File: config.mk
export PLATFORM = ihp-sg13g2
export DESIGN_NAME = load_store_unit
export DESIGN_NICKNAME = d
export VERILOG_FILES = /design/src/rtl/mem_pkg.sv /design/src/rtl/load_extend.sv /design/src/rtl/load_store_unit.sv
export SDC_FILE = /design/constraint.sdc
export NUM_CORES = 1
export LEC_CHECK = 0
export ABC_AREA = 0
export BUFFER_PORTS_ARGS = -buffer_cell sg13g2_buf_2
export CAP_MARGIN = 20
export CORE_MARGIN = 20
export CORE_UTILIZATION = 30
export DETAILED_ROUTE_END_ITERATION = 8
export PLACE_DENSITY_LB_ADDON = 0.2
export SYNTH_ARGS = -nofsm -noshare
export SYNTH_HDL_FRONTEND = slang
export SYNTH_HIERARCHICAL = 1
export SYNTH_SLANG_ARGS = --single-unit
File: constraint.sdc
create_clock -name clk -period 7.7 [get_ports clk]
set_input_delay 1.155 -clock clk [delete_from_list [all_inputs] [get_ports clk]]
set_output_delay 1.155 -clock clk [all_outputs]
set_load 0.02 [all_outputs]
File: src/rtl/mem_pkg.sv
// Shared encodings for the load/store unit: access sizes, FSM states and
// byte-enable patterns.
package mem_pkg;

   typedef enum logic [1:0] {
      SZ_BYTE = 2'b00,
      SZ_HALF = 2'b01,
      SZ_WORD = 2'b10,
      SZ_ILL  = 2'b11
   } size_e;

   typedef enum logic [1:0] {
      ST_IDLE = 2'b00,
      ST_REQ  = 2'b01,
      ST_DONE = 2'b10
   } state_e;

   localparam logic [3:0] BE_BYTE0   = 4'b0001;
   localparam logic [3:0] BE_HALF_LO = 4'b0011;
   localparam logic [3:0] BE_HALF_HI = 4'b1100;
   localparam logic [3:0] BE_WORD    = 4'b1111;

endpackage

File: src/rtl/load_extend.sv
// Selects the addressed byte/halfword lane of a memory word and sign- or
// zero-extends it to 32 bits.
module load_extend
   import mem_pkg::*;
(
   input  logic [31:0] mem_rdata,
   input  logic [1:0]  lane,
   input  size_e       size,
   input  logic        uns,
   output logic [31:0] ext
);

   logic [7:0]  byte_sel;
   logic [15:0] half_sel;

   always_comb begin
      unique case (lane)
         2'd0:    byte_sel = mem_rdata[7:0];
         2'd1:    byte_sel = mem_rdata[15:8];
         2'd2:    byte_sel = mem_rdata[23:16];
         default: byte_sel = mem_rdata[31:24];
      endcase
      half_sel = lane[1] ? mem_rdata[31:16] : mem_rdata[15:0];

      case (size)
         SZ_BYTE: ext = {{24{~uns & byte_sel[7]}}, byte_sel};
         SZ_HALF: ext = {{16{~uns & half_sel[15]}}, half_sel};
         default: ext = mem_rdata;
      endcase
   end

endmodule

File: src/rtl/load_store_unit.sv
// Memory-access stage: one byte/half/word access per start pulse over a
// req/ack handshake, with alignment check, timeout and load extension.
module load_store_unit
   import mem_pkg::*;
#(
   parameter int unsigned TIMEOUT = 16,
   parameter int unsigned CNT_W   = 8
) (
   input  logic        clk,
   input  logic        reset,
   input  logic        start,
   input  logic        we,
   input  logic [1:0]  size,
   input  logic        uns,
   input  logic [31:0] addr,
   input  logic [31:0] wdata,
   output logic        busy,
   output logic        done,
   output logic        fault,
   output logic [31:0] rdata,
   output logic        mem_req,
   output logic        mem_we,
   output logic [31:0] mem_addr,
   output logic [3:0]  mem_be,
   output logic [31:0] mem_wdata,
   input  logic        mem_ack,
   input  logic [31:0] mem_rdata
);

   localparam logic [CNT_W-1:0] CNT_LAST = CNT_W'(TIMEOUT - 1);

   state_e            state_q, state_d;
   logic              we_q, we_d;
   size_e             size_q, size_d;
   logic              uns_q, uns_d;
   logic [1:0]        lane_q, lane_d;
   logic [CNT_W-1:0]  cnt_q, cnt_d;
   logic              fault_q, fault_d;
   logic [31:0]       rdata_q, rdata_d;
   logic              mem_req_q, mem_req_d;
   logic              mem_we_q, mem_we_d;
   logic [31:0]       mem_addr_q, mem_addr_d;
   logic [3:0]        mem_be_q, mem_be_d;
   logic [31:0]       mem_wdata_q, mem_wdata_d;

   size_e             size_in;
   logic              misaligned;
   logic [3:0]        be_in;
   logic [31:0]       wdata_rep;
   logic [31:0]       load_ext;

   load_extend u_load_extend (
      .mem_rdata (mem_rdata),
      .lane      (lane_q),
      .size      (size_q),
      .uns       (uns_q),
      .ext       (load_ext)
   );

   always_comb begin
      size_in = size_e'(size);
      case (size_in)
         SZ_BYTE: begin
            misaligned = 1'b0;
            be_in      = BE_BYTE0 << addr[1:0];
            wdata_rep  = {4{wdata[7:0]}};
         end
         SZ_HALF: begin
            misaligned = addr[0];
            be_in      = addr[1] ? BE_HALF_HI : BE_HALF_LO;
            wdata_rep  = {2{wdata[15:0]}};
         end
         SZ_WORD: begin
            misaligned = |addr[1:0];
            be_in      = BE_WORD;
            wdata_rep  = wdata;
         end
         default: begin
            misaligned = 1'b1;
            be_in      = '0;
            wdata_rep  = wdata;
         end
      endcase
   end

   always_comb begin
      state_d     = state_q;
      we_d        = we_q;
      size_d      = size_q;
      uns_d       = uns_q;
      lane_d      = lane_q;
      cnt_d       = cnt_q;
      fault_d     = fault_q;
      rdata_d     = rdata_q;
      mem_req_d   = mem_req_q;
      mem_we_d    = mem_we_q;
      mem_addr_d  = mem_addr_q;
      mem_be_d    = mem_be_q;
      mem_wdata_d = mem_wdata_q;

      unique case (state_q)
         ST_IDLE: begin
            if (start) begin
               we_d    = we;
               size_d  = size_in;
               uns_d   = uns;
               lane_d  = addr[1:0];
               cnt_d   = '0;
               fault_d = misaligned;
               if (misaligned) begin
                  state_d = ST_DONE;
               end else begin
                  state_d     = ST_REQ;
                  mem_req_d   = 1'b1;
                  mem_we_d    = we;
                  mem_addr_d  = {addr[31:2], 2'b00};
                  mem_be_d    = be_in;
                  mem_wdata_d = wdata_rep;
               end
            end
         end
         ST_REQ: begin
            // Ack is checked first so an ack in the final timeout cycle wins.
            if (mem_ack) begin
               mem_req_d = 1'b0;
               state_d   = ST_DONE;
               if (!we_q) begin
                  rdata_d = load_ext;
               end
            end else if (TIMEOUT != 0 && cnt_q == CNT_LAST) begin
               mem_req_d = 1'b0;
               fault_d   = 1'b1;
               state_d   = ST_DONE;
            end else begin
               cnt_d = cnt_q + 1'b1;
            end
         end
         default: begin
            state_d = ST_IDLE;
         end
      endcase
   end

   always_ff @(posedge clk or posedge reset) begin
      if (reset) begin
         state_q     <= ST_IDLE;
         we_q        <= 1'b0;
         size_q      <= SZ_BYTE;
         uns_q       <= 1'b0;
         lane_q      <= '0;
         cnt_q       <= '0;
         fault_q     <= 1'b0;
         rdata_q     <= '0;
         mem_req_q   <= 1'b0;
         mem_we_q    <= 1'b0;
         mem_addr_q  <= '0;
         mem_be_q    <= '0;
         mem_wdata_q <= '0;
      end else begin
         state_q     <= state_d;
         we_q        <= we_d;
         size_q      <= size_d;
         uns_q       <= uns_d;
         lane_q      <= lane_d;
         cnt_q       <= cnt_d;
         fault_q     <= fault_d;
         rdata_q     <= rdata_d;
         mem_req_q   <= mem_req_d;
         mem_we_q    <= mem_we_d;
         mem_addr_q  <= mem_addr_d;
         mem_be_q    <= mem_be_d;
         mem_wdata_q <= mem_wdata_d;
      end
   end

   assign busy      = (state_q != ST_IDLE);
   assign done      = (state_q == ST_DONE);
   assign fault     = fault_q;
   assign rdata     = rdata_q;
   assign mem_req   = mem_req_q;
   assign mem_we    = mem_we_q;
   assign mem_addr  = mem_addr_q;
   assign mem_be    = mem_be_q;
   assign mem_wdata = mem_wdata_q;

endmodule

==> metrics.txt <==
# TYPE chip_impl_metric gauge
chip_impl_metric{name="gp_congestion",unit=""} 0.580
chip_impl_metric{name="final.setup_skew",unit="ps"} 12.1
chip_impl_metric{name="max_freq",unit="MHz"} 438
chip_impl_metric{name="ir_worst_vdd",unit="uV"} 3080
chip_impl_metric{name="drv_fanout",unit=""} 1
chip_impl_metric{name="antenna_violating_nets_post_route",unit=""} 0
chip_impl_info{name="unrepaired_setup_endpoints_after_global_routing",value="false"} 1
chip_impl_info{name="worst_r2r_startpoint",value="state_q[0]$_DFFE_PP0P_"} 1
chip_impl_metric{name="min_period",unit="ps"} 2280
chip_impl_metric{name="cellPowerDensity",unit="nW/um^2"} 204
chip_impl_metric{name="die-height",unit="um"} 229
chip_impl_metric{name="numCtsBuffers",unit=""} 49
chip_impl_metric{name="layout-area-overhead-vs-synth",unit="%"} 29.1
chip_impl_metric{name="post-route-period-util",unit="%"} 29.7
chip_impl_info{name="clk_root_buffer_cell",value="sg13g2_buf_8"} 1
chip_impl_metric{name="routedWlPerCell",unit="um"} 33.1
chip_impl_metric{name="start_util",unit="%"} 30.7
chip_impl_metric{name="avgSynthCellArea",unit="um^2"} 21.4
chip_impl_metric{name="wl",unit="um"} 26000
chip_impl_metric{name="placed_cells",unit=""} 724
chip_impl_metric{name="synth.cell_area",unit="um^2"} 10800
chip_impl_info{name="timing.hold.worst.class",value="flop to flop"} 1
chip_impl_info{name="final_common_cell",value="sg13g2_buf_2"} 1
chip_impl_info{name="critical_path.endpoint",value="mem_wdata[30]$_DFFE_PP0P_"} 1
chip_impl_metric{name="cts.clk_slew.worst_paths",unit="ps"} 20
chip_impl_metric{name="final_max_slew_viol_count",unit=""} 0
chip_impl_metric{name="port-buffer-count",unit=""} 206
chip_impl_metric{name="global_route_wire_length_before_repair",unit="um"} 38400
chip_impl_metric{name="detailedRoute.firstPassIterationCount",unit=""} 4
chip_impl_metric{name="hold_ws",unit="ps"} 300
chip_impl_info{name="run_status",value="finished, violations left"} 1
chip_impl_metric{name="detailedPlace.worstSlack",unit="ps"} 5010
chip_impl_metric{name="power",unit="mW"} 2.83
chip_impl_metric{name="ys_seq_area_share",unit="%"} 53.3
chip_impl_metric{name="grt_antenna_before_repair",unit=""} 0
chip_impl_metric{name="clk-insertion-delay-late",unit="ps"} 370
chip_impl_info{name="most-common-layout-cells",value="sg13g2_buf_2 (206), sg13g2_mux2_1 (119), sg13g2_dfrbpq_1 (117)"} 1
chip_impl_metric{name="dp_hpwl",unit="um"} 21200
chip_impl_metric{name="reg2reg_setup_slack",unit="ps"} 5950
chip_impl_metric{name="placement.cell_area",unit="um^2"} 12300
chip_impl_metric{name="nFillCells",unit=""} 2182
chip_impl_metric{name="cap_viol_max_count",unit=""} 0
chip_impl_metric{name="fin_util",unit="%"} 39.6
chip_impl_info{name="crit_type",value="input port to flop"} 1
chip_impl_info{name="crit_path_end_kind",value="flop"} 1
chip_impl_metric{name="drt-vias-per-instance",unit=""} 5.84
chip_impl_metric{name="cts_hold_buf",unit=""} 0
chip_impl_info{name="worst_flop_to_flop_path_endpoint",value="rdata[5]$_DFFE_PP0P_"} 1
chip_impl_metric{name="grt_pass1_vias",unit=""} 5215
chip_impl_metric{name="post_synth_inst_count",unit=""} 502
chip_impl_metric{name="via_count",unit=""} 4576
chip_impl_metric{name="post_cts.repair.setup_buffers",unit=""} 0
chip_impl_metric{name="instances_no_fill",unit=""} 784
chip_impl_metric{name="die_area",unit="um^2"} 52600
chip_impl_metric{name="gr-usage-all-layers",unit="%"} 6.65
chip_impl_metric{name="h-tree-depth",unit=""} 5
chip_impl_metric{name="first_iter_violations",unit=""} 234
chip_impl_info{name="timing.critical_path.from",value="size[0]"} 1
chip_impl_metric{name="area_used_by_multi_input_combinational_logic",unit="um^2"} 4190
chip_impl_metric{name="postSynthRegisterBits",unit=""} 117
chip_impl_info{name="failing_checks",value="max-fanout violations"} 1
chip_impl_metric{name="setup_total_negative_slack",unit="ps"} 0
chip_impl_metric{name="fin_nets",unit=""} 879
chip_impl_metric{name="fin_ws",unit="ps"} 5420
chip_impl_metric{name="finalHoldViolCount",unit=""} 0
chip_impl_metric{name="core-area",unit="um^2"} 35000
chip_impl_metric{name="max_slew.worst_pin.slew",unit="ps"} 479
chip_impl_metric{name="row_count",unit=""} 49
chip_impl_metric{name="reg2reg_depth",unit=""} 6
chip_impl_metric{name="slew_headroom",unit="%"} 80.9
chip_impl_metric{name="data_required_time_at_the_worst_endpoint",unit="ps"} 7940
chip_impl_metric{name="cts.sink_count",unit=""} 117
chip_impl_metric{name="layout.cell_area.non_filler",unit="um^2"} 13900
chip_impl_info{name="cts_tree",value="done"} 1
chip_impl_metric{name="grt_max_degree",unit=""} 17
chip_impl_metric{name="report.final.setup_viol",unit=""} 0
chip_impl_metric{name="drc_errors",unit=""} 0
chip_impl_metric{name="aggregate_global_routing_overflow",unit=""} 0
chip_impl_metric{name="floorplan.io_pins",unit=""} 209
chip_impl_metric{name="critical_path_peak_fanout",unit=""} 8
chip_impl_metric{name="static-leakage-power",unit="nW"} 1420
chip_impl_metric{name="yosysWarnings",unit=""} 4
chip_impl_metric{name="postCtsResizedCells",unit=""} 0
chip_impl_metric{name="regArea",unit="um^2"} 5730
chip_impl_metric{name="cp.arrival",unit="ps"} 2530
chip_impl_metric{name="yosys.cell_types.count",unit=""} 36
chip_impl_metric{name="n_antenna_cell",unit=""} 0
chip_impl_metric{name="final_layout_size_suffix_gt1_share",unit="%"} 34.7
chip_impl_info{name="cp-start-kind",value="input port"} 1
chip_impl_metric{name="tap_cells",unit=""} 0
chip_impl_metric{name="max-clock-path-buffers",unit=""} 3
chip_impl_metric{name="die_span_x",unit="um"} 229
[logic make-up (layout without fill, tap and decap cells)]
| kind of cell | after synthesis | in the layout | share of synthesized area [%] |
|---|---|---|---|
| AO/OA/AOI/OAI | 92 | 92 | 9.36 |
| XOR/XNOR | 2 | 2 | 0.270 |
| buffers and inverters | 61 | 342 | 7.60 |
| flip-flops | 117 | 117 | 53.3 |
| multiplexers | 119 | 119 | 20.1 |
| other | 1 | 2 | 0.0675 |
| AND/OR/NAND/NOR | 110 | 110 | 9.30 |
[registers in the layout (all words and copies together), names as in the netlist]
signal / count
cnt_q: 8
mem_be: 4
uns_q: 1
lane_q: 2
fault: 1
we_q: 1
mem_wdata: 32
mem_req: 1
size_q: 2
mem_addr: 30
state_q: 2
mem_we: 1
rdata: 32
[power by group]
group          internal (mW)  switching (mW)
clock network          0.619           0.242
logic                  0.327           0.376
registers               1.17           0.101
[critical path, cell delays in order]
cell and delay [ps]:
sg13g2_buf_2 100, sg13g2_nor3_2 130, sg13g2_nor2_1 90, sg13g2_nor2_2 140, sg13g2_buf_1 220, sg13g2_buf_1 240
sg13g2_buf_1 250, sg13g2_mux2_1 210
[cell type report]
cell class / count / area share [%]
sequential: 117 / 41.3
clock buffer: 49 / 10.8
multi-input combinational: 323 / 30.2
clock inverter: 11 / 0.431
tie: 2 / 0.105
timing repair buffer: 258 / 16.2
inverter: 24 / 0.941
[worst min path at each step]
| stage | cells past startpoint | start | endpoint | slack (ps) |
|---|---|---|---|---|
| 2_1_floorplan | 1 | state_q[1]$_DFFE_PP0P_ | state_q[1]$_DFFE_PP0P_ | 260 |
| 3_3_place_gp | 1 | state_q[1]$_DFFE_PP0P_ | state_q[1]$_DFFE_PP0P_ | 290 |
| 3_5_place_dp | 1 | state_q[1]$_DFFE_PP0P_ | state_q[1]$_DFFE_PP0P_ | 300 |
| 4_1_cts | 1 | state_q[1]$_DFFE_PP0P_ | state_q[1]$_DFFE_PP0P_ | 300 |
| 5_1_grt | 1 | mem_wdata[22]$_DFFE_PP0P_ | mem_wdata[22]$_DFFE_PP0P_ | 320 |
| 6_report | 1 | state_q[1]$_DFFE_PP0P_ | state_q[1]$_DFFE_PP0P_ | 300 |
[synthesized netlist by cell type (all sizes together)]
cell,count,area share [%]
a21o,19,2.2
a21oi,29,3.0
a221oi,3,0.41
a22oi,18,1.8
and2,5,0.42
and3,1,0.12
and4,2,0.27
buf,37,6.4
dfrbpq,117,53
inv,24,1.2
mux2,119,20
nand2,33,2.3
nand2b,2,0.17
nand3,7,0.59
nand3b,3,0.35
nand4,2,0.20
nor2,15,1.1
nor2b,23,2.0
nor3,7,0.79
nor4,5,0.51
o21ai,23,1.9
or2,2,0.17
or3,1,0.12
or4,2,0.27
tielo,1,0.068
xnor2,1,0.14
xor2,1,0.14
[per-layer routing]
metal | routed length, um | track usage, % | vias to the layer above
Metal1 | - | - | 2413
Metal2 | 12600 | 15.0 | 2121
Metal3 | 13000 | 11.8 | 42
Metal4 | 399 | 0.143 | 0
Metal5 | 0 | 0 | -
Note: power is estimated with default switching activity, not from simulation.
